This run uses the ASAP7 PDK with modified .lib files. The gates' delay, capacitance and power values were changed, so the results differ from those of the original ASAP7. The other PDK files (.lef, .gds, wire RC) are unchanged.

--- config.mk ---
export PLATFORM = asap7
export DESIGN_NAME = exec_unit_flat
export DESIGN_NICKNAME = d
export VERILOG_FILES = /design/src/rtl/proc_pkg.sv /design/src/rtl/exec_unit_if.sv /design/src/rtl/alu16.sv /design/src/rtl/exec_unit.sv /design/src/flat_wrapper.sv
export SDC_FILE = /design/constraint.sdc
export NUM_CORES = 1
export LEC_CHECK = 0
export BUFFER_PORTS_ARGS = -buffer_cell BUFx2_ASAP7_75t_R
export CORE_ASPECT_RATIO = 0.8
export CORE_MARGIN = 1.2
export CORE_UTILIZATION = 40
export CORNER = TC
export CTS_CLUSTER_SIZE = 24
export DETAILED_ROUTE_END_ITERATION = 12
export GPL_TIMING_DRIVEN = 0
export PLACE_DENSITY_LB_ADDON = 0.12
export SYNTH_ARGS = -nofsm -noshare
export SYNTH_HDL_FRONTEND = slang
export SYNTH_SLANG_ARGS = --single-unit
export TC_NLDM_LIB_FILES = /design/modified/asap7sc7p5t_AO_RVT_TT_nldm_211120.lib /design/modified/asap7sc7p5t_INVBUF_RVT_TT_nldm_220122.lib /design/modified/asap7sc7p5t_OA_RVT_TT_nldm_211120.lib /design/modified/asap7sc7p5t_SIMPLE_RVT_TT_nldm_211120.lib /design/modified/asap7sc7p5t_SEQ_RVT_TT_nldm_220123.lib
--- constraint.sdc ---
# times in ps, capacitances in fF
create_clock -name clk -period 360 [get_ports clk]
set_clock_uncertainty 10 [all_clocks]
set_input_delay 72 -clock clk [delete_from_list [all_inputs] [get_ports clk]]
set_output_delay 72 -clock clk [all_outputs]
set_load 3 [all_outputs]
--- src/rtl/proc_pkg.sv ---
// Shared definitions for the execute/write-back slice.
//   - DATA_W / RA_W defaults (must match reg_block)
//   - opcode encodings and instruction field bit positions
//   - sequencer state enum
//   - sext_imm6: sign-extends the 6-bit immediate to DATA_W
// Optional feature macro used by the consumers of this package: EXEC_MUL_EN.
package proc_pkg;

  localparam int DATA_W = 16;
  localparam int RA_W   = 2;
  localparam int INSTR_W = 16;

  localparam int OP_MSB  = 15;
  localparam int OP_LSB  = 12;
  localparam int RD_MSB  = 11;
  localparam int RD_LSB  = 10;
  localparam int RS1_MSB = 9;
  localparam int RS1_LSB = 8;
  localparam int RS2_MSB = 7;
  localparam int RS2_LSB = 6;
  localparam int IMM_MSB = 5;
  localparam int IMM_LSB = 0;

  localparam logic [3:0] OP_ADD  = 4'd0;
  localparam logic [3:0] OP_SUB  = 4'd1;
  localparam logic [3:0] OP_AND  = 4'd2;
  localparam logic [3:0] OP_OR   = 4'd3;
  localparam logic [3:0] OP_XOR  = 4'd4;
  localparam logic [3:0] OP_SHL  = 4'd5;
  localparam logic [3:0] OP_SHR  = 4'd6;
  localparam logic [3:0] OP_ADDI = 4'd7;
  localparam logic [3:0] OP_MOV  = 4'd8;
  localparam logic [3:0] OP_MUL  = 4'd9;

  typedef enum logic [2:0] {
    S_IDLE = 3'd0,
    S_READ = 3'd1,
    S_EXEC = 3'd2,
    S_MUL  = 3'd3,
    S_WB   = 3'd4
  } state_t;

  function automatic logic [DATA_W-1:0] sext_imm6(input logic signed [5:0] imm);
    logic signed [DATA_W-1:0] ext;
    ext = DATA_W'(imm);
    return ext;
  endfunction

endpackage

--- src/rtl/exec_unit_if.sv ---
// Instruction handshake plus register-file port bundle for exec_unit.
//   slave  : exec_unit's view (accepts instructions, drives reg_block ports)
//   master : upstream / register-file side
// Signals: instr_valid/instr_ready/instr, rn_1/rn_2 -> rd_1/rd_2 read ports,
// wn/w/wd write port, done/illegal pulses, zero/carry flags.
interface exec_unit_if;
  import proc_pkg::*;

  logic                  instr_valid;
  logic                  instr_ready;
  logic [INSTR_W-1:0]    instr;
  logic [RA_W-1:0]       rn_1;
  logic [RA_W-1:0]       rn_2;
  logic [DATA_W-1:0]     rd_1;
  logic [DATA_W-1:0]     rd_2;
  logic [RA_W-1:0]       wn;
  logic                  w;
  logic [DATA_W-1:0]     wd;
  logic                  done;
  logic                  illegal;
  logic                  zero;
  logic                  carry;

  modport slave (
    input  instr_valid, instr, rd_1, rd_2,
    output instr_ready, rn_1, rn_2, wn, w, wd, done, illegal, zero, carry
  );

  modport master (
    output instr_valid, instr, rd_1, rd_2,
    input  instr_ready, rn_1, rn_2, wn, w, wd, done, illegal, zero, carry
  );

endinterface

--- src/rtl/alu16.sv ---
// Combinational ALU for opcodes 0-8 (ADD, SUB, AND, OR, XOR, SHL, SHR, ADDI, MOV).
//   op     : opcode
//   a, b   : operands (a = rs1, b = rs2)
//   imm6   : immediate for ADDI
//   result : DATA_W result, modulo 2^DATA_W
//   carry  : carry-out (ADD/ADDI), borrow (SUB), 0 otherwise
// Opcodes outside 0-8 produce result 0, carry 0.
module alu16
  import proc_pkg::*;
(
  input  logic [3:0]        op,
  input  logic [DATA_W-1:0] a,
  input  logic [DATA_W-1:0] b,
  input  logic [5:0]        imm6,
  output logic [DATA_W-1:0] result,
  output logic              carry
);

  logic [DATA_W:0] sum;

  always_comb begin
    sum    = '0;
    result = '0;
    carry  = 1'b0;
    case (op)
      OP_ADD: begin
        sum    = {1'b0, a} + {1'b0, b};
        result = sum[DATA_W-1:0];
        carry  = sum[DATA_W];
      end
      OP_SUB: begin
        result = a - b;
        carry  = (a < b);
      end
      OP_AND: result = a & b;
      OP_OR:  result = a | b;
      OP_XOR: result = a ^ b;
      OP_SHL: result = a << b[3:0];
      OP_SHR: result = a >> b[3:0];
      OP_ADDI: begin
        sum    = {1'b0, a} + {1'b0, sext_imm6(imm6)};
        result = sum[DATA_W-1:0];
        carry  = sum[DATA_W];
      end
      OP_MOV: result = a;
      default: begin
        result = '0;
        carry  = 1'b0;
      end
    endcase
  end

endmodule

--- src/rtl/exec_unit.sv ---
// Multi-cycle execute/write-back controller in front of reg_block (4 x 16-bit).
// Sequence: IDLE -> READ -> EXEC -> (MUL ->) WB -> IDLE.
//   clk  : rising-edge clock
//   rst  : asynchronous, active-high reset
//   bus  : exec_unit_if.slave (instruction handshake, reg_block read/write
//          ports, done/illegal pulses, zero/carry flags)
// Macro EXEC_MUL_EN: when defined, opcode 9 runs a 16-cycle shift-add
// multiplier; when undefined, the multiplier is absent and opcode 9 is illegal.
module exec_unit
  import proc_pkg::*;
(
  input  logic       clk,
  input  logic       rst,
  exec_unit_if.slave bus
);

  state_t              state_q, state_d;
  logic [INSTR_W-1:0]  instr_q;
  logic [DATA_W-1:0]   op_a, op_b;
  logic [DATA_W-1:0]   res_q;
  logic                carry_q;
  logic                zero_f, carry_f;
  logic [DATA_W-1:0]   alu_res;
  logic                alu_carry;
  logic [3:0]          op;
  logic                legal;
  logic                accept;
  logic                ready_c, w_c, done_c, illegal_c;

  function automatic logic is_legal(input logic [3:0] o);
    logic ok;
    case (o)
      OP_ADD, OP_SUB, OP_AND, OP_OR, OP_XOR,
      OP_SHL, OP_SHR, OP_ADDI, OP_MOV: ok = 1'b1;
`ifdef EXEC_MUL_EN
      OP_MUL:  ok = 1'b1;
`endif
      default: ok = 1'b0;
    endcase
    return ok;
  endfunction

  assign op     = instr_q[OP_MSB:OP_LSB];
  assign legal  = is_legal(op);
  assign accept = bus.instr_valid & (state_q == S_IDLE);

  alu16 u_alu (
    .op     (op),
    .a      (op_a),
    .b      (op_b),
    .imm6   (instr_q[IMM_MSB:IMM_LSB]),
    .result (alu_res),
    .carry  (alu_carry)
  );

`ifdef EXEC_MUL_EN
  logic [2*DATA_W-1:0] acc, mcand, acc_nx;
  logic [DATA_W-1:0]   mplier;
  logic [3:0]          mul_cnt;
  logic                mul_last;

  assign acc_nx   = mplier[0] ? acc + mcand : acc;
  assign mul_last = (mul_cnt == 4'd15);

  // MUL datapath: one multiplier bit per cycle, LSB first
  always_ff @(posedge clk) begin
    if (state_q == S_EXEC) begin
      acc    <= '0;
      mcand  <= {{DATA_W{1'b0}}, op_a};
      mplier <= op_b;
    end else if (state_q == S_MUL) begin
      acc    <= acc_nx;
      mcand  <= mcand << 1;
      mplier <= mplier >> 1;
    end
  end

  always_ff @(posedge clk or posedge rst) begin
    if (rst) begin
      mul_cnt <= '0;
    end else if (state_q == S_EXEC) begin
      mul_cnt <= '0;
    end else if (state_q == S_MUL) begin
      mul_cnt <= mul_cnt + 4'd1;
    end
  end
`endif

  always_comb begin
    state_d   = state_q;
    ready_c   = 1'b0;
    w_c       = 1'b0;
    done_c    = 1'b0;
    illegal_c = 1'b0;
    case (state_q)
      S_IDLE: begin
        ready_c = 1'b1;
        if (bus.instr_valid) state_d = S_READ;
      end
      S_READ: state_d = S_EXEC;
      S_EXEC: begin
        state_d = S_WB;
`ifdef EXEC_MUL_EN
        if (op == OP_MUL) state_d = S_MUL;
`endif
      end
      S_MUL: begin
`ifdef EXEC_MUL_EN
        if (mul_last) state_d = S_WB;
`else
        state_d = S_IDLE;
`endif
      end
      S_WB: begin
        done_c    = 1'b1;
        w_c       = legal;
        illegal_c = ~legal;
        state_d   = S_IDLE;
      end
      default: state_d = S_IDLE;
    endcase
  end

  // Control state: sequencer, latched instruction, result and flags
  always_ff @(posedge clk or posedge rst) begin
    if (rst) begin
      state_q <= S_IDLE;
      instr_q <= '0;
      res_q   <= '0;
      carry_q <= 1'b0;
      zero_f  <= 1'b0;
      carry_f <= 1'b0;
    end else begin
      state_q <= state_d;
      if (accept) instr_q <= bus.instr;
      if (state_q == S_EXEC) begin
        res_q   <= alu_res;
        carry_q <= alu_carry;
      end
`ifdef EXEC_MUL_EN
      if ((state_q == S_MUL) && mul_last) begin
        res_q   <= acc_nx[DATA_W-1:0];
        carry_q <= |acc_nx[2*DATA_W-1:DATA_W];
      end
`endif
      if ((state_q == S_WB) && legal) begin
        zero_f  <= (res_q == '0);
        carry_f <= carry_q;
      end
    end
  end

  // READ -> EXEC boundary: operand capture from reg_block
  always_ff @(posedge clk) begin
    if (state_q == S_READ) begin
      op_a <= bus.rd_1;
      op_b <= bus.rd_2;
    end
  end

  assign bus.instr_ready = ready_c;
  assign bus.rn_1        = instr_q[RS1_MSB:RS1_LSB];
  assign bus.rn_2        = instr_q[RS2_MSB:RS2_LSB];
  assign bus.wn          = instr_q[RD_MSB:RD_LSB];
  assign bus.wd          = res_q;
  assign bus.w           = w_c;
  assign bus.done        = done_c;
  assign bus.illegal     = illegal_c;
  assign bus.zero        = zero_f;
  assign bus.carry       = carry_f;

endmodule

--- src/flat_wrapper.sv ---
// flat-port wrapper written by rule: the top's interface ports become plain ports
module exec_unit_flat import proc_pkg::*;
  (clk, rst, bus_instr_valid, bus_instr, bus_rd_1, bus_rd_2, bus_instr_ready, bus_rn_1, bus_rn_2, bus_wn, bus_w, bus_wd, bus_done, bus_illegal, bus_zero, bus_carry);
  exec_unit_if bus_i ();
  input  logic clk;
  input  logic rst;
  input wire logic [$bits(bus_i.instr_valid)-1:0] bus_instr_valid;
  input wire logic [$bits(bus_i.instr)-1:0] bus_instr;
  input wire logic [$bits(bus_i.rd_1)-1:0] bus_rd_1;
  input wire logic [$bits(bus_i.rd_2)-1:0] bus_rd_2;
  output wire logic [$bits(bus_i.instr_ready)-1:0] bus_instr_ready;
  output wire logic [$bits(bus_i.rn_1)-1:0] bus_rn_1;
  output wire logic [$bits(bus_i.rn_2)-1:0] bus_rn_2;
  output wire logic [$bits(bus_i.wn)-1:0] bus_wn;
  output wire logic [$bits(bus_i.w)-1:0] bus_w;
  output wire logic [$bits(bus_i.wd)-1:0] bus_wd;
  output wire logic [$bits(bus_i.done)-1:0] bus_done;
  output wire logic [$bits(bus_i.illegal)-1:0] bus_illegal;
  output wire logic [$bits(bus_i.zero)-1:0] bus_zero;
  output wire logic [$bits(bus_i.carry)-1:0] bus_carry;
  assign bus_i.instr_valid = bus_instr_valid;
  assign bus_i.instr = bus_instr;
  assign bus_i.rd_1 = bus_rd_1;
  assign bus_i.rd_2 = bus_rd_2;
  assign bus_instr_ready = bus_i.instr_ready;
  assign bus_rn_1 = bus_i.rn_1;
  assign bus_rn_2 = bus_i.rn_2;
  assign bus_wn = bus_i.wn;
  assign bus_w = bus_i.w;
  assign bus_wd = bus_i.wd;
  assign bus_done = bus_i.done;
  assign bus_illegal = bus_i.illegal;
  assign bus_zero = bus_i.zero;
  assign bus_carry = bus_i.carry;
  exec_unit u_core (.clk(clk), .rst(rst), .bus(bus_i));
endmodule
--- asap7_excerpts/config.mk ---
# From asap7/config.mk (excerpt)
# The design's config.mk overrides what is set with ?=.
export DONT_USE_CELLS          = *x1p*_ASAP7* *xp*_ASAP7*
export DONT_USE_CELLS          += SDF* ICG*
export PLACE_DENSITY ?= 0.60
export MIN_ROUTING_LAYER       ?= M2
export MIN_CLK_ROUTING_LAYER   ?= M4
export MAX_ROUTING_LAYER       ?= M7
--- asap7_excerpts/tech.lef ---
# From asap7/lef/asap7_tech_1x_201209.lef (excerpt)
LAYER M1
  TYPE ROUTING ;
  DIRECTION VERTICAL ;
  PITCH 0.036 ;
  WIDTH 0.018 ;
END M1
LAYER M2
  TYPE ROUTING ;
  DIRECTION HORIZONTAL ;
  WIDTH 0.018 ;
  PITCH 0.045 0.036 ;
END M2
LAYER M3
  TYPE ROUTING ;
  DIRECTION VERTICAL ;
  PITCH 0.036 ;
  WIDTH 0.018 ;
END M3
LAYER M4
  TYPE ROUTING ;
  DIRECTION HORIZONTAL ;
  PITCH 0.048 ;
  WIDTH 0.024 ;
END M4
LAYER M5
  TYPE ROUTING ;
  DIRECTION VERTICAL ;
  PITCH 0.048 ;
  WIDTH 0.024 ;
END M5
LAYER M6
  TYPE ROUTING ;
  DIRECTION HORIZONTAL ;
  PITCH 0.064 ;
  WIDTH 0.032 ;
END M6
LAYER M7
  TYPE ROUTING ;
  DIRECTION VERTICAL ;
  PITCH 0.064 ;
  WIDTH 0.032 ;
  TYPE ROUTING ;
  DIRECTION VERTICAL ;
END M7
# From asap7/lef/asap7sc7p5t_28_R_1x_220121a.lef (excerpt)
SITE asap7sc7p5t
  CLASS CORE ;
  SIZE 0.054 BY 0.270 ;
END asap7sc7p5t
--- asap7_excerpts/setRC.tcl ---
# From asap7/setRC.tcl (excerpt)
# kohm/um and fF/um, for estimates until the routed wires are extracted.
set_layer_rc -layer M2 -resistance 4.62311E-02 -capacitance 1.84542E-01
set_layer_rc -layer M3 -resistance 3.63251E-02 -capacitance 1.53955E-01
set_layer_rc -layer M4 -resistance 2.03083E-02 -capacitance 1.89434E-01
set_layer_rc -layer M5 -resistance 1.93005E-02 -capacitance 1.71593E-01
set_layer_rc -layer M6 -resistance 1.18619E-02 -capacitance 1.76146E-01
set_layer_rc -layer M7 -resistance 1.25311E-02 -capacitance 1.47030E-01
set_wire_rc -signal -resistance 3.23151E-02 -capacitance 1.73323E-01
set_wire_rc -clock -resistance 5.13971E-02 -capacitance 1.44549E-01
--- asap7_excerpts/modified/cells.lib ---
/* modified .lib: these are not the original PDK's values */
/* Excerpt of the modified library that the flow read. Cells: for some kinds of gate, the type with
   the most instances after synthesis of the first run. Some cells of the worst setup path after
   synthesis of the first run are included. Some of that path's arcs have their delay table, with
   only the index points near the path's slews and loads. Of an arc's conditions, only those that
   set its delay on the path are kept. The other tables are samples, cut to their first index
   points. Units and nominal conditions, the same in each file, are given once. Other cells,
   attributes and tables are omitted. */
/* /design/modified/asap7sc7p5t_AO_RVT_TT_nldm_211120.lib (modified) */
library (asap7sc7p5t_AO_RVT_TT_nldm_211120) {
  delay_model : table_lookup;
  capacitive_load_unit (1,ff);
  leakage_power_unit : "1pW";
  time_unit : "1ps";
  voltage_unit : "1V";
  input_threshold_pct_fall : 50;
  input_threshold_pct_rise : 50;
  nom_voltage : 0.7;
  output_threshold_pct_fall : 50;
  output_threshold_pct_rise : 50;
  slew_lower_threshold_pct_fall : 10;
  slew_lower_threshold_pct_rise : 10;
  slew_upper_threshold_pct_fall : 90;
  slew_upper_threshold_pct_rise : 90;
  lu_table_template (delay_template_7x7_x1) {
    variable_1 : input_net_transition;
    variable_2 : total_output_net_capacitance;
  }
  power_lut_template (power_template_7x7_x1) {
    variable_1 : input_transition_time;
    variable_2 : total_output_net_capacitance;
  }
  cell (AO21x1_ASAP7_75t_R) {
    area : 0.08748;
    leakage_power () {
      value : 117.693;
    }
    pin (Y) {
      direction : output;
      function : "(A1 * A2) + (B)";
      max_capacitance : 46.08;
      internal_power () {
        related_pin : "B";
        when : "(!A1 * !A2)";
        rise_power (power_template_7x7_x1) {
          index_1 ("5, 10, 20");
          index_2 ("0.72, 1.44");
          values ( \
            "0.0909648, 0.0946134", \
            "0.0872208, 0.0906633", \
            "0.0835524, 0.0864537" \
          );
        }
      }
    }
    pin (A1) {
      direction : input;
      capacitance : 0.639429;
    }
    pin (A2) {
      direction : input;
      capacitance : 0.655523;
    }
    pin (B) {
      direction : input;
      capacitance : 0.656348;
    }
  }
  cell (AO221x1_ASAP7_75t_R) {
    area : 0.1458;
    pin (Y) {
      direction : output;
      function : "(A1 * A2) + (B1 * B2) + (C)";
      max_capacitance : 46.08;
      timing () {
        related_pin : "A2";
        timing_sense : positive_unate;
        timing_type : combinational;
        when : "(A1 * B1 * !B2 * !C)";
        cell_fall (delay_template_7x7_x1) {
          index_1 ("5, 10");
          index_2 ("0.72, 1.44");
          values ( \
            "28.8482, 32.3455", \
            "30.1178, 33.6397" \
          );
        }
      }
    }
    pin (A1) {
      direction : input;
      capacitance : 0.542696;
    }
    pin (A2) {
      direction : input;
      capacitance : 0.503247;
    }
    pin (B1) {
      direction : input;
      capacitance : 0.595511;
    }
    pin (B2) {
      direction : input;
      capacitance : 0.557697;
    }
    pin (C) {
      direction : input;
      capacitance : 0.553907;
    }
  }
}
/* /design/modified/asap7sc7p5t_INVBUF_RVT_TT_nldm_220122.lib (modified) */
library (asap7sc7p5t_INVBUF_RVT_TT_nldm_211120) {
  lu_table_template (delay_template_7x7_x1) {
    variable_1 : input_net_transition;
    variable_2 : total_output_net_capacitance;
  }
  cell (BUFx2_ASAP7_75t_R) {
    area : 0.0729;
    leakage_power () {
      value : 165.075;
    }
    pin (Y) {
      direction : output;
      function : "A";
      max_capacitance : 92.16;
      timing () {
        related_pin : "A";
        timing_sense : positive_unate;
        timing_type : combinational;
        cell_fall (delay_template_7x7_x1) {
          index_1 ("20, 40");
          index_2 ("5.76, 11.52, 23.04");
          values ( \
            "24.6519, 32.1831, 46.7054", \
            "29.8034, 37.286, 51.7438" \
          );
        }
      }
    }
    pin (A) {
      direction : input;
      capacitance : 0.470166;
    }
  }
  cell (INVx1_ASAP7_75t_R) {
    area : 0.04374;
    leakage_power () {
      value : 28.6489;
    }
    pin (Y) {
      direction : output;
      function : "!A";
      max_capacitance : 46.08;
      timing () {
        related_pin : "A";
        timing_sense : negative_unate;
        timing_type : combinational;
        cell_rise (delay_template_7x7_x1) {
          index_1 ("10, 20");
          index_2 ("2.88, 5.76");
          values ( \
            "11.7728, 19.5418", \
            "14.3919, 22.0711" \
          );
        }
      }
    }
    pin (A) {
      direction : input;
      capacitance : 0.725316;
    }
  }
}
/* /design/modified/asap7sc7p5t_OA_RVT_TT_nldm_211120.lib (modified) */
library (asap7sc7p5t_OA_RVT_TT_nldm_211120) {
  lu_table_template (delay_template_7x7_x1) {
    variable_1 : input_net_transition;
    variable_2 : total_output_net_capacitance;
  }
  power_lut_template (power_template_7x7_x1) {
    variable_1 : input_transition_time;
    variable_2 : total_output_net_capacitance;
  }
  cell (OA21x2_ASAP7_75t_R) {
    area : 0.10206;
    leakage_power () {
      value : 144.036;
    }
    pin (Y) {
      direction : output;
      function : "(A1 * B) + (A2 * B)";
      max_capacitance : 92.16;
      internal_power () {
        related_pin : "B";
        when : "(!A1 * A2)";
        rise_power (power_template_7x7_x1) {
          index_1 ("5, 10");
          index_2 ("1.44, 2.88");
          values ( \
            "0.104696, 0.109755", \
            "0.102464, 0.10737" \
          );
        }
      }
    }
    pin (A1) {
      direction : input;
      capacitance : 0.488122;
    }
    pin (A2) {
      direction : input;
      capacitance : 0.514704;
    }
    pin (B) {
      direction : input;
      capacitance : 0.503936;
    }
  }
  cell (OA22x2_ASAP7_75t_R) {
    area : 0.1458;
    pin (Y) {
      direction : output;
      function : "(A1 * B1) + (A1 * B2) + (A2 * B1) + (A2 * B2)";
      max_capacitance : 92.16;
      timing () {
        related_pin : "B1";
        timing_sense : positive_unate;
        timing_type : combinational;
        when : "(A1 * A2 * !B2)";
        cell_fall (delay_template_7x7_x1) {
          index_1 ("10, 20, 40");
          index_2 ("1.44, 2.88");
          values ( \
            "29.5317, 33.3441", \
            "32.3329, 36.1279", \
            "37.707, 41.608" \
          );
        }
      }
    }
    pin (A1) {
      direction : input;
      capacitance : 0.481567;
    }
    pin (A2) {
      direction : input;
      capacitance : 0.515559;
    }
    pin (B1) {
      direction : input;
      capacitance : 0.440134;
    }
    pin (B2) {
      direction : input;
      capacitance : 0.4881;
    }
  }
}
/* /design/modified/asap7sc7p5t_SIMPLE_RVT_TT_nldm_211120.lib (modified) */
library (asap7sc7p5t_SIMPLE_RVT_TT_nldm_211120) {
  lu_table_template (delay_template_7x7_x1) {
    variable_1 : input_net_transition;
    variable_2 : total_output_net_capacitance;
  }
  cell (AND2x2_ASAP7_75t_R) {
    area : 0.08748;
    leakage_power () {
      value : 106.348;
    }
    pin (Y) {
      direction : output;
      function : "(A * B)";
      max_capacitance : 92.16;
      timing () {
        related_pin : "A";
        timing_sense : positive_unate;
        timing_type : combinational;
        cell_rise (delay_template_7x7_x1) {
          index_1 ("5, 10");
          index_2 ("1.44, 2.88");
          values ( \
            "13.1465, 15.5707", \
            "13.9659, 16.3828" \
          );
        }
      }
    }
    pin (A) {
      direction : input;
      capacitance : 0.575158;
    }
    pin (B) {
      direction : input;
      capacitance : 0.626323;
    }
  }
  cell (FAx1_ASAP7_75t_R) {
    area : 0.20412;
    pin (CON) {
      direction : output;
      function : "(!A * !B) + (!A * !CI) + (!B * !CI)";
      max_capacitance : 46.08;
      timing () {
        related_pin : "A";
        timing_sense : negative_unate;
        timing_type : combinational;
        when : "(!B * CI)";
        cell_fall (delay_template_7x7_x1) {
          index_1 ("20, 40");
          index_2 ("0.72, 1.44, 2.88");
          values ( \
            "11.7887, 14.4434, 19.7365", \
            "14.3631, 17.3249, 22.8046" \
          );
        }
      }
    }
    pin (SN) {
      direction : output;
      function : "(A * B * !CI) + (A * !B * CI) + (!A * B * CI) + (!A * !B * !CI)";
      max_capacitance : 46.08;
    }
    pin (A) {
      direction : input;
      capacitance : 2.08273;
    }
    pin (B) {
      direction : input;
      capacitance : 2.27625;
    }
    pin (CI) {
      direction : input;
      capacitance : 1.70368;
    }
  }
  cell (MAJx2_ASAP7_75t_R) {
    area : 0.13122;
    leakage_power () {
      value : 165.178;
    }
    pin (Y) {
      direction : output;
      function : "(A * B) + (A * C) + (B * C)";
      max_capacitance : 92.16;
    }
    pin (A) {
      direction : input;
      capacitance : 0.681285;
    }
    pin (B) {
      direction : input;
      capacitance : 1.28559;
    }
    pin (C) {
      direction : input;
      capacitance : 1.09327;
    }
  }
  cell (NAND2x1_ASAP7_75t_R) {
    area : 0.08748;
    leakage_power () {
      value : 82.112;
    }
    pin (Y) {
      direction : output;
      function : "(!A) + (!B)";
      max_capacitance : 46.08;
      timing () {
        related_pin : "A";
        timing_sense : negative_unate;
        timing_type : combinational;
        cell_rise (delay_template_7x7_x1) {
          index_1 ("5, 10, 20");
          index_2 ("0.72, 1.44, 2.88");
          values ( \
            "9.44316, 12.1406, 17.4017", \
            "11.0042, 13.7901, 19.0337", \
            "14.3331, 17.0666, 22.3752" \
          );
        }
      }
    }
    pin (A) {
      direction : input;
      capacitance : 1.21793;
    }
    pin (B) {
      direction : input;
      capacitance : 1.21811;
    }
  }
  cell (NOR2x1_ASAP7_75t_R) {
    area : 0.08748;
    leakage_power () {
      value : 46.7758;
    }
    pin (Y) {
      direction : output;
      function : "(!A * !B)";
      max_capacitance : 46.08;
      timing () {
        related_pin : "A";
        timing_sense : negative_unate;
        timing_type : combinational;
        cell_rise (delay_template_7x7_x1) {
          index_1 ("5, 10, 20");
          index_2 ("0.72, 1.44");
          values ( \
            "5.69764, 7.42002", \
            "6.6207, 8.35668", \
            "8.08626, 10.018" \
          );
        }
      }
    }
    pin (A) {
      direction : input;
      capacitance : 1.00136;
    }
    pin (B) {
      direction : input;
      capacitance : 1.01718;
    }
  }
  cell (OR2x2_ASAP7_75t_R) {
    area : 0.08748;
    leakage_power () {
      value : 159.197;
    }
    pin (Y) {
      direction : output;
      function : "(A) + (B)";
      max_capacitance : 92.16;
    }
    pin (A) {
      direction : input;
      capacitance : 0.526986;
    }
    pin (B) {
      direction : input;
      capacitance : 0.541595;
    }
  }
  cell (OR3x1_ASAP7_75t_R) {
    area : 0.08748;
    pin (Y) {
      direction : output;
      function : "(A) + (B) + (C)";
      max_capacitance : 46.08;
      timing () {
        related_pin : "B";
        timing_sense : positive_unate;
        timing_type : combinational;
        cell_fall (delay_template_7x7_x1) {
          index_1 ("5, 10, 20, 40");
          index_2 ("0.72, 1.44");
          values ( \
            "29.8989, 33.8218", \
            "31.142, 35.0503", \
            "33.753, 37.663", \
            "38.6366, 42.5941" \
          );
        }
      }
    }
    pin (A) {
      direction : input;
      capacitance : 0.615169;
    }
    pin (B) {
      direction : input;
      capacitance : 0.575184;
    }
    pin (C) {
      direction : input;
      capacitance : 0.575482;
    }
  }
  cell (TIEHIx1_ASAP7_75t_R) {
    area : 0.04374;
    leakage_power () {
      value : 0.552405;
    }
    pin (H) {
      direction : output;
      function : "1";
    }
  }
  cell (XNOR2x1_ASAP7_75t_R) {
    area : 0.17496;
    pin (Y) {
      direction : output;
      function : "(A * B) + (!A * !B)";
      max_capacitance : 46.08;
      timing () {
        related_pin : "B";
        timing_sense : positive_unate;
        timing_type : combinational;
        when : "A";
        cell_fall (delay_template_7x7_x1) {
          index_1 ("10, 20");
          index_2 ("0.72, 1.44");
          values ( \
            "13.615, 15.3337", \
            "16.1142, 17.8356" \
          );
        }
      }
    }
    pin (A) {
      direction : input;
      capacitance : 1.91465;
    }
    pin (B) {
      direction : input;
      capacitance : 1.9106;
    }
  }
  cell (XNOR2x2_ASAP7_75t_R) {
    area : 0.16038;
    leakage_power () {
      value : 283.844;
    }
    pin (Y) {
      direction : output;
      function : "(A * B) + (!A * !B)";
      max_capacitance : 92.16;
    }
    pin (A) {
      direction : input;
      capacitance : 1.22555;
    }
    pin (B) {
      direction : input;
      capacitance : 1.18484;
    }
  }
}
/* /design/modified/asap7sc7p5t_SEQ_RVT_TT_nldm_220123.lib (modified) */
library (asap7sc7p5t_SEQ_RVT_TT_nldm_220123) {
  lu_table_template (delay_template_7x7) {
    variable_1 : input_net_transition;
    variable_2 : total_output_net_capacitance;
  }
  power_lut_template (passive_power_template_7x1) {
    variable_1 : input_transition_time;
  }
  cell (DFFASRHQNx1_ASAP7_75t_R) {
    area : 0.37908;
    leakage_power () {
      value : 288.555;
    }
    pin (QN) {
      direction : output;
      function : "IQN";
      max_capacitance : 46.08;
    }
    pin (CLK) {
      direction : input;
      capacitance : 0.398093;
      internal_power () {
        when : "(!D * !RESETN * !SETN * !QN)";
        rise_power (passive_power_template_7x1) {
          index_1 ("5, 10, 20");
          values ( \
            "0.152198, 0.150542, 0.14776" \
          );
        }
      }
    }
    pin (D) {
      direction : input;
      capacitance : 0.483044;
    }
    pin (RESETN) {
      direction : input;
      capacitance : 0.636219;
    }
    pin (SETN) {
      direction : input;
      capacitance : 0.928327;
    }
    ff (IQN,IQNN) {
      clear : "!SETN";
      clocked_on : "CLK";
      next_state : "!D";
      preset : "!RESETN";
    }
  }
  cell (DFFHQNx1_ASAP7_75t_R) {
    area : 0.2916;
    pin (QN) {
      direction : output;
      function : "IQN";
      max_capacitance : 46.08;
      timing () {
        related_pin : "CLK";
        timing_sense : non_unate;
        timing_type : rising_edge;
        cell_fall (delay_template_7x7) {
          index_1 ("5, 10");
          index_2 ("1.44, 2.88, 5.76, 11.52");
          values ( \
            "46.5788, 54.2293, 65.6615, 84.6426", \
            "48.1772, 55.8285, 67.261, 86.2374" \
          );
        }
      }
    }
    pin (CLK) {
      direction : input;
      capacitance : 0.408273;
    }
    pin (D) {
      direction : input;
      capacitance : 0.480587;
    }
    ff (IQN,IQNN) {
      clocked_on : "CLK";
      next_state : "!D";
    }
  }
}
# results with the modified .lib
# Yosys cells after proc, flatten, opt, wreduce, memory -nomap -nowiden
# Memory sizes are Yosys's and may differ from the RTL's.
# Cells that the tools add are included.
word_totals:
  register_bits: 70
  latchBits: 0
  ramBits: 0
  rom_bits: 16
  input_bits: 51
  output_inout_bits: 28
  word_cells: 44
  n_memories: 1
op_classes:
  n_addsub: 3
  multipliers: 0
  div: 0
  order_cmp: 1
  eq_ne: 12
  shifts: 2
  mux: 8
  n_bitwise: 5
  n_reduce_logical: 4
memory_table:
  columns: ["memory", "words", "width", "read_ports", "rd_clocked_by_memory_dff", "wr", "line_no", "rtl"]
  rows:
  - ["(no name shown)", 16, 1, 1, 0, 0, "exec_unit.sv:32", "case (o)"]
op_table:
  columns: ["op", "count"]
  rows:
  - ["16-bit one-hot mux with 9 select lines", 1]
  - ["16-bit by 16-bit adder with 17-bit output", 2]
  - ["16-bit bitwise AND", 1]
  - ["4-bit by 3-bit equality test with 1-bit output, second input constant", 4]
  - ["16-bit logical NOT", 1]
  - ["16-bit less-than comparator", 1]
  - ["16-bit OR", 1]
  - ["16-bit by 4-bit << shifter with 16-bit output", 1]
  - ["16-bit by 4-bit right shift with 16-bit output", 1]
  - ["16-bit subtractor", 1]
  - ["16-bit bitwise XOR", 1]
  - ["3-bit one-hot mux with 3 select lines", 1]
  - ["4-bit by 2-bit equality test with 1-bit output, second input constant", 2]
  - ["4-bit by 1-bit equality test with 1-bit output, second input constant", 1]
  - ["4-bit equality test, second input constant", 1]
  - ["4-bit logical NOT", 1]
  - ["1-bit two-way mux", 4]
  - ["3-bit by 1-bit equality test with 1-bit output, second input constant", 1]
  - ["3-bit by 2-bit equality test with 1-bit output, second input constant", 1]
  - ["3-bit equality test, second input constant", 1]
  - ["3-bit logical NOT", 1]
  - ["3-bit two-way mux", 1]
  - ["1-bit one-hot mux with 3 select lines", 1]
  - ["2-bit inequality test, second input constant", 1]
  - ["other kinds (3)", 3]

# Longest topological paths before layout
# Gate-level depths: netlist of the first run.
# An unclocked memory read counts as a cell.
logic_depth:
  word_depth: 3
  ltp_mapped: 14
  mapped_depth_nobuf: 10

# By module
# Synthesis of the first run repeated with hierarchy kept, for this count alone.
hier_totals:
  cells_unflattened: 1025
  hier_area_um2: 116.786
modules_own_cells:
  columns: ["mod", "instances", "cells_each", "area_per_inst_um2"]
  rows:
  - ["alu16", 1, 713, 74.241]
  - ["exec_unit", 1, 312, 42.544]

# Worst setup path after synthesis of the first run
# No wires, ideal clock.
synth_path:
  path_type: "register to register"
  start: "reg u_core.op_a[1]"
  end: "reg u_core.res_q[12] (netlist: u_core.bus.wd[12])"
  arrival_time_ps: 374.4
  path_slack_ps: -32.4
  path_stages_with_launch: 13
  path_buffers: 2
  path_cell_list: "DFFHQNx1 BUFx2 INVx1 FAx1 MAJx2 OA211x2 OR3x1 BUFx6f OR5x1 OA21x2 XNOR2x1 AO221x1 OA22x2"
synth_between:
  elab_chain_len: 2
synth_lines:
  columns: ["item", "line_no", "rtl"]
  rows:
  - ["start, declared", "exec_unit.sv:19", "logic [DATA_W-1:0] op_a, op_b;"]
  - ["start signal, assigned", "exec_unit.sv:156", "op_a <= bus.rd_1;"]
  - ["16-bit by 16-bit adder with 17-bit output, or another cell as far along", "alu16.sv:41", "sum = {1'b0, a} + {1'b0, sext_imm6(imm6)};"]
  - ["16-bit one-hot mux with 9 select lines *", "alu16.sv:25", "case (op)"]
  - ["end signal, assigned", "exec_unit.sv:137", "res_q <= alu_res;"]
  - ["end, declared", "exec_unit.sv:20", "logic [DATA_W-1:0] res_q;"]
# Every way passes the cells marked *; elsewhere a longest branch is shown, timed or not.
# A chain may end at the register's enable or synchronous reset.

# Worst setup path in the final report of the first run
layout_path:
  start: "reg u_core.op_a[0]"
  end: "reg u_core.res_q[14] (netlist: u_core.bus.wd[14])"
# Same word-level chain as after synthesis.

# Cells and area after synthesis of the first run, for the excerpt's cell types
synth_cells_by_type:
  columns: ["lib_cell", "count", "total_area_um2"]
  rows:
  - ["AO21x1", 115, 10.060]
  - ["BUFx2", 105, 7.654]
  - ["INVx1", 82, 3.587]
  - ["OA21x2", 76, 7.757]
  - ["NAND2x1", 72, 6.299]
  - ["NOR2x1", 54, 4.724]
  - ["AND2x2", 40, 3.499]
  - ["XNOR2x2", 39, 6.255]
  - ["DFFASRHQNx1", 38, 14.405]
  - ["OR2x2", 38, 3.324]
  - ["DFFHQNx1", 32, 9.331]
  - ["OR3x1", 32, 2.799]
  - ["OA22x2", 18, 2.624]
  - ["AO221x1", 17, 2.479]
  - ["MAJx2", 15, 1.968]
  - ["FAx1", 3, 0.612]
  - ["XNOR2x1", 1, 0.175]
  - ["TIEHIx1", 1, 0.044]
  - ["other types (25)", 276, 34.642]
  - ["all cells", 1054, 122.239]

# Cell delays on the worst setup path before layout of the first run
# No wires, ideal clock.
synth_launch:
  path_type: "register to register"
  launch_clk_at_ps: 0.0
synth_arcs:
  columns: ["lib_cell", "pins", "edges", "in_slew_ps", "fanout", "load_fF", "arc_delay_ps"]
  rows:
  - ["DFFHQNx1", "CLK -> QN", "rise -> fall", 0.0, 5, 4.14, 57.6]
  - ["BUFx2", "A -> Y", "fall -> fall", 39.5, 10, 6.28, 30.3]
  - ["INVx1", "A -> Y", "fall -> rise", 19.9, 4, 5.48, 21.3]
  - ["FAx1", "A -> CON", "rise -> fall", 34.4, 2, 2.15, 19.2]
  - ["MAJx2", "C -> Y", "fall -> fall", 26.3, 3, 1.75, 21.4]
  - ["OA211x2", "A2 -> Y", "fall -> fall", 8.4, 1, 0.58, 32.5]
  - ["OR3x1", "B -> Y", "fall -> fall", 13.6, 1, 1.06, 33.9]
  - ["BUFx6f", "A -> Y", "fall -> fall", 15.5, 8, 6.23, 17.1]
  - ["OR5x1", "D -> Y", "fall -> fall", 9.1, 1, 0.50, 48.2]
  - ["OA21x2", "B -> Y", "fall -> fall", 15.8, 1, 1.91, 23.5]
  - ["XNOR2x1", "B -> Y", "fall -> fall", 14.1, 1, 0.50, 14.1]
  - ["AO221x1", "A2 -> Y", "fall -> fall", 7.6, 1, 0.44, 28.1]
  - ["OA22x2", "B1 -> Y", "fall -> fall", 10.1, 1, 0.48, 27.0]
synth_capture:
  arrival_time_ps: 374.4
  t_required_ps: 342.0
  path_slack_ps: -32.4

# results with the modified .lib
==> results of run 1 <==
[Yosys cell counts, types with 3 or more instances]
master       number  area (µm²)
AO21x1          115        10.1
BUFx2           105        7.65
INVx1            82        3.59
OA21x2           76        7.76
NAND2x1          72        6.30
NOR2x1           54        4.72
OA211x2          54        6.30
AND2x2           40        3.50
XNOR2x2          39        6.25
DFFASRHQNx1      38        14.4
OR2x2            38        3.32
DFFHQNx1         32        9.33
OR3x1            32        2.80
XOR2x2           26        4.17
AND4x1           25        2.55
OAI21x1          25        2.92
AND3x1           21        1.84
AOI21x1          18        2.10
OA22x2           18        2.62
AO221x1          17        2.48
OR4x1            17        1.74
AO32x1           15        1.75
MAJx2            15        1.97
AO22x1           10        1.31
OR5x1             9        1.05
AOI22x1           8        1.17
AND5x1            7       0.816
AOI211x1          7        1.22
OA31x2            6        1.31
OAI22x1           6       0.875
AO222x2           3       0.525
BUFx3             3       0.262
BUFx6f            3       0.437
FAx1              3       0.612
NAND3x1           3       0.481
NOR3x1            3       0.481
[metrics by stage]
stage               utilization  cells  power [mW]  hold slack [ps]  worst slack (ps)
CTS                       0.463   1320        3.41             24.8             -15.0
global placement          0.445   1283        3.11             42.5             -47.3
floorplan                     -   1091        2.63             41.2             -8.90
detailed placement        0.445   1283        3.11             45.1             -46.7
global route              0.468   1331        3.60             23.6             -24.3
finish                    0.468   1331        3.48             25.5             -13.0
[cell type report]
type	count	area (µm²)
fill	1666	160
multi-input combinational	789	87.0
sequential	70	23.8
buffer	109	9.19
timing repair buffer	112	8.84
inverter	83	3.73
tap	114	3.32
clock buffer	15	2.70
tie	38	1.66
clock inverter	1	0.102
[routing by layer]
metal	GRT usage	vias up	wire, µm
M5	0.0171	8	70
M1	-	4024	-
M3	0.216	876	1760
M4	0.0668	96	663
M7	0	-	0
M2	0.302	6143	1650
M6	0.00341	0	14
[registers in the layout, summed over array words and instances (netlist names)]
| register | flops |
|---|---|
| u_core.state_q | 3 |
| u_core.bus.carry | 1 |
| u_core.op_b | 16 |
| u_core.bus.zero | 1 |
| u_core.instr_q | 16 |
| u_core.bus.wd | 16 |
| u_core.op_a | 16 |
| u_core.carry_q | 1 |
[cells in the final DEF, fill, tap and decap left out, drive strengths merged, types with 26 or more instances in the layout]
cell       Yosys  final
BUF          111    236
AO21         115    115
INV           83     84
OA21          76     76
NAND2         72     72
OA211         54     54
NOR2          54     54
AND2          40     40
XNOR2         40     40
OR2           38     38
DFFASRHQN     38     38
TIEHI          1     38
OR3           32     32
DFFHQN        32     32
XOR2          26     26
[worst max path at each step]
stage | startpoint | depth (start not counted) | to | slack (ps)
after floorplan | u_core.op_a[1]$_DFFE_PP_ | 12 | u_core.bus.wd[12]$_DFFE_PP0P_ | -9
after global placement | u_core.op_b[1]$_DFFE_PP_ | 13 | u_core.carry_q$_DFFE_PP0P_ | -47
after detailed placement | u_core.op_b[1]$_DFFE_PP_ | 13 | u_core.carry_q$_DFFE_PP0P_ | -47
after CTS | u_core.op_a[0]$_DFFE_PP_ | 13 | u_core.bus.wd[12]$_DFFE_PP0P_ | -15
after global routing | u_core.op_a[0]$_DFFE_PP_ | 13 | u_core.bus.wd[12]$_DFFE_PP0P_ | -24
final | u_core.op_a[0]$_DFFE_PP_ | 14 | u_core.bus.wd[14]$_DFFE_PP0P_ | -13
[report_power, final]
| part | leakage, nW | total [mW] | internal [mW] | switching [mW] |
|---|---|---|---|---|
| logic | 91.8 | 2.96 | 1.17 | 1.79 |
| clock network | 4.76 | 0.210 | 0.121 | 0.0893 |
| registers | 14.3 | 0.313 | 0.242 | 0.0717 |
| total | 111 | 3.48 | 1.53 | 1.95 |
[cell families after synthesis]
logic type,after synthesis,synth area share
AOI/OAI and AO/OA,384,0.357
xor gates and xnor gates,66,0.0867
adders and majority gates,18,0.0211
buffers and inverters,194,0.0982
DFF,70,0.194
other,1,0.000358
and+or+nand+nor,321,0.242
[repair_timing]
item | CTS | global route
cloned | 0 | 0
pin swaps | 27 | 19
resized for setup | 21 | 9
setup endpoints to repair | 9 | 11
endpoints found under the hold margin | 0 | 0
setup buffers | 23 | 11
==> results.cfg, run 1 <==
[floorplan]
pin_count = 79
fp-row-count = 57
die_area_um2 = 396
initial_utilization = 0.407
die_w_um = 21.9
design.core.area_um2 = 300
die_y_um = 18.0

[cells_and_area]
areaGrowthSynthToFinish_pct = 14.8
nNetsFinal = 1266
antenna_cells = 0
layout-drive-gt1-share = 0.471
design_area_um2 = 140

[sta]
report.final.slew_viol_count = 0
timing.final.crit_share = 1.04
finalSetupTns_ps = -45.7
fin_ws_ps = -13.0
setup_viol = 6
clock.fmax_mhz = 2680
rsz0062_at_grt = true
finalCriticalPeriod_ps = 373
tightest_slew_ps = 201
slew-limit-headroom = 0.371
final_hold_viol_count = 0

[yosys]
syn_area_um2 = 122
synthCells = 1054
ys_types = 43
ys.flop_type = DFFASRHQNx1
yosysWarnings = 1
ys_async_sr_fraction = 0.543
synth_seq_area_share = 0.194
ys_ff_latch = 70
avgSynthCellArea_um2 = 0.116

[route]
drt-total-wl_um = 4160
drt_iter0_markers = 308
antenna_left = 0
drc = 0
first_pass_iters = 4
vias = 11147
wire_per_inst_um = 3.12
vias_per_cell = 8.37

[placed_design]
placed_cell_area_um2 = 134
dpl.hpwl_um = 3260
gp_congestion = 0.660
numPortBuffers = 78

[setup_path]
r2r_start = u_core.op_a[0]$_DFFE_PP_
end_kind = flop
r2r_end = u_core.bus.wd[14]$_DFFE_PP0P_
reg2regPathDepth = 14
critPathSlowestCell = DFFHQNx1
crit_path_frequent_cell = BUFx3
arrival_ps = 396
regToRegSetupSlack_ps = -13
crit_required_ps = 383
crit_path_max_fanout = 5
path_buf_inv = 4
crit_type = reg2reg
start_kind = flop
cp_slowest_stage_delay_ps = 45
crit_chain = BUFx3 > BUFx12f > NOR2x2 > FAx1 > MAJx2 > OA211x2 > OR3x1 > BUFx6f > BUFx3 > OA22x2 > XNOR2x2 > AOI211x1 > OA21x2 > AOI22x1
path_delay_family = compound AO/OA/AOI/OAI gates

[clocking]
cts-htree-levels = 3
root_buffer = BUFx4
cts_tree = done
numCtsBuffers = 9
clock_path_buffers = 2
clk_pin_slew_ps = 20
clock_latency_ps = 51
cts_hold_buf = 0
numClockSinks = 70

[pwr]
ir_drop_uv = 5350
p_per_area_mw_per_mm2 = 24800
p_leak_nw = 111

[global_routing]
grt_start_max_net_pins = 39
overflow = 0
first_global_vias = 9370
grtUsageTotal = 0.123
grt_pass1_wl_um = 5890

[worst_hold_path]
hold_path.class = in2reg
whs_endpoint = u_core.op_a[1]$_DFFE_PP_
hold_start = bus_rd_1[1]
hold_depth = 2

[run_status]
violations = setup timing
outcome = complete, but fails checks

[flow_run]
cap_violations = 0
No activity file was read; power rests on OpenSTA's default activity.
==> inputs of run 2 (changes only) <==
--- a/config.mk
+++ b/config.mk
@@ -18,3 +18,4 @@
 export SYNTH_HDL_FRONTEND = slang
 export SYNTH_SLANG_ARGS = --single-unit
 export TC_NLDM_LIB_FILES = /design/modified/asap7sc7p5t_AO_RVT_TT_nldm_211120.lib /design/modified/asap7sc7p5t_INVBUF_RVT_TT_nldm_220122.lib /design/modified/asap7sc7p5t_OA_RVT_TT_nldm_211120.lib /design/modified/asap7sc7p5t_SIMPLE_RVT_TT_nldm_211120.lib /design/modified/asap7sc7p5t_SEQ_RVT_TT_nldm_220123.lib
+export TNS_END_PERCENT = 30
# results with the modified .lib
==> run 2 against run 1 <==
Against the previous run: the flow still finishes with violations (setup timing); worst hold slack lost 1.3 ps; flip-flop and latch count is the same; via count grew 1.4%; clock-buffer cell count shrank 4; critical path type unchanged.
==> results.cfg, run 2 (same netlist as run 1, synthesis figures left out) <==
[clocking]
numClockSinks = 70
clock_latency_ps = 51
root_buffer = BUFx4
clk_pin_slew_ps = 20
clock_path_buffers = 2
cts_hold_buf = 0
cts_tree = done
cts-htree-levels = 3
numCtsBuffers = 9

[setup_path]
crit_type = reg2reg
r2r_start = u_core.op_b[0]$_DFFE_PP_
critPathSlowestCell = DFFHQNx1
cp.depth = 14
end_kind = flop
crit_path_end = u_core.carry_q$_DFFE_PP0P_
reg2regPathDepth = 14
cp_slowest_stage_delay_ps = 48
arrival_ps = 403
start_kind = flop
r2r_end = u_core.carry_q$_DFFE_PP0P_
crit_path_frequent_cell = BUFx12f
crit_required_ps = 385
path_delay_family = compound AO/OA/AOI/OAI gates
regToRegSetupSlack_ps = -18
crit_path_max_fanout = 10
crit_chain = BUFx6f > BUFx12f > BUFx12f > BUFx12f > NOR2x2 > FAx1 > MAJx2 > OA221x2 > OA31x2 > OA21x2 > OAI21x1 > AND4x1 > OR3x1 > OA21x2
path_buf_inv = 4
cp-startpoint = u_core.op_b[0]$_DFFE_PP_

[placed_design]
dpl.hpwl_um = 3340
placedCellCount = 1283
numPortBuffers = 78
gp_congestion = 0.654
placed_cell_area_um2 = 133
dpl_worst_slack_ps = -52.5

[floorplan]
design.core.area_um2 = 300
fp-row-count = 57
pin_count = 79
initial_utilization = 0.407
die_w_um = 21.9
die_y_um = 18.0
die_area_um2 = 396

[route]
wire_per_inst_um = 3.24
vias_per_cell = 8.53
antenna_left = 0
drt_iter0_markers = 412
first_pass_iters = 4
wl_m2_um = 1710
drc = 0
drt-total-wl_um = 4290
m3_length_um = 1850
vias = 11298
wl_m4_um = 603

[global_routing]
grtUsageTotal = 0.127
first_global_vias = 9437
overflow = 0
grt_pass1_wl_um = 6030
grt_start_max_net_pins = 39

[cells_and_area]
finalCoreUtilization = 0.463
fin_cells = 1325
layout-drive-gt1-share = 0.467
layout_common_cells = BUFx2 (168), AO21x1 (114), INVx1 (77), OA21x2 (76), NAND2x1 (71)
design_area_um2 = 139
antenna_cells = 0
nNetsFinal = 1260
final_common_cell = BUFx2
areaGrowthSynthToFinish_pct = 13.6

[pwr]
p_per_area_mw_per_mm2 = 24600
p_leak_nw = 108
ir_drop_uv = 5360
power_mw = 3.41

[sta]
finalCriticalPeriod_ps = 378
rsz0062_at_grt = true
clock.fmax_mhz = 2640
fin_ws_ps = -18.3
setup_viol = 10
finalSetupTns_ps = -108
slew-limit-headroom = 0.345
final_hold_viol_count = 0
worst_hold_slack_ps = 24.2
report.final.slew_viol_count = 0
tightest_slew_ps = 210
timing.final.crit_share = 1.05

[run_status]
violations = setup timing
outcome = complete, but fails checks

[worst_hold_path]
hold_path.class = in2reg

[flow_run]
cap_violations = 0
-- run 2: layout make-up --
| class | instances | area (µm²) |
|---|---|---|
| tie | 38 | 1.66 |
| fill | 1725 | 161 |
| inverter | 83 | 3.76 |
| clock buffer | 11 | 1.43 |
| multi-input combinational | 789 | 86.7 |
| clock inverter | 5 | 0.321 |
| sequential | 70 | 23.8 |
| buffer | 111 | 9.90 |
| tap | 114 | 3.32 |
| timing repair buffer | 104 | 7.99 |
-- run 2: routing by layer --
layer	GRT usage	vias to the layer above	share of wire
M7	0	-	0
M6	0	0	0.0012
M5	0.0253	8	0.028
M4	0.0547	140	0.14
M3	0.229	932	0.43
M2	0.313	6206	0.40
M1	-	4012	-
-- run 2: power breakdown --
part	switching, mW	internal [mW]
clock	0.0864	0.0629
sequential	0.0764	0.242
combinational	1.79	1.15
total	1.95	1.46
-- run 2: worst reg2reg max path, stage by stage, from the launching register on --
cell,delay (ps)
DFFHQNx1,48
BUFx6f,17
BUFx12f,14
BUFx12f,14
BUFx12f,13
NOR2x2,9
FAx1,21
MAJx2,24
OA221x2,38
OA31x2,30
OA21x2,35
OAI21x1,26
AND4x1,23
OR3x1,18
OA21x2,23
-- run 2: worst min path at each step --
stage,start,to,cells past startpoint,slack [ps]
after floorplan,u_core.bus.zero$_DFFE_PP0P_,u_core.bus.zero$_DFFE_PP0P_,1,41
after global placement,u_core.bus.zero$_DFFE_PP0P_,u_core.bus.zero$_DFFE_PP0P_,1,43
after detailed placement,u_core.bus.zero$_DFFE_PP0P_,u_core.bus.zero$_DFFE_PP0P_,1,43
after CTS,bus_rd_1[1],u_core.op_a[1]$_DFFE_PP_,2,24
after global routing,bus_rd_1[1],u_core.op_a[1]$_DFFE_PP_,2,22
final,bus_rd_1[1],u_core.op_a[1]$_DFFE_PP_,2,24
-- run 2: repair_timing --
item / 4_1_cts / 5_1_grt
setup endpoints to repair: 11 / 14
resized for setup: 24 / 15
setup buffers: 16 / 10
pin swaps: 15 / 15
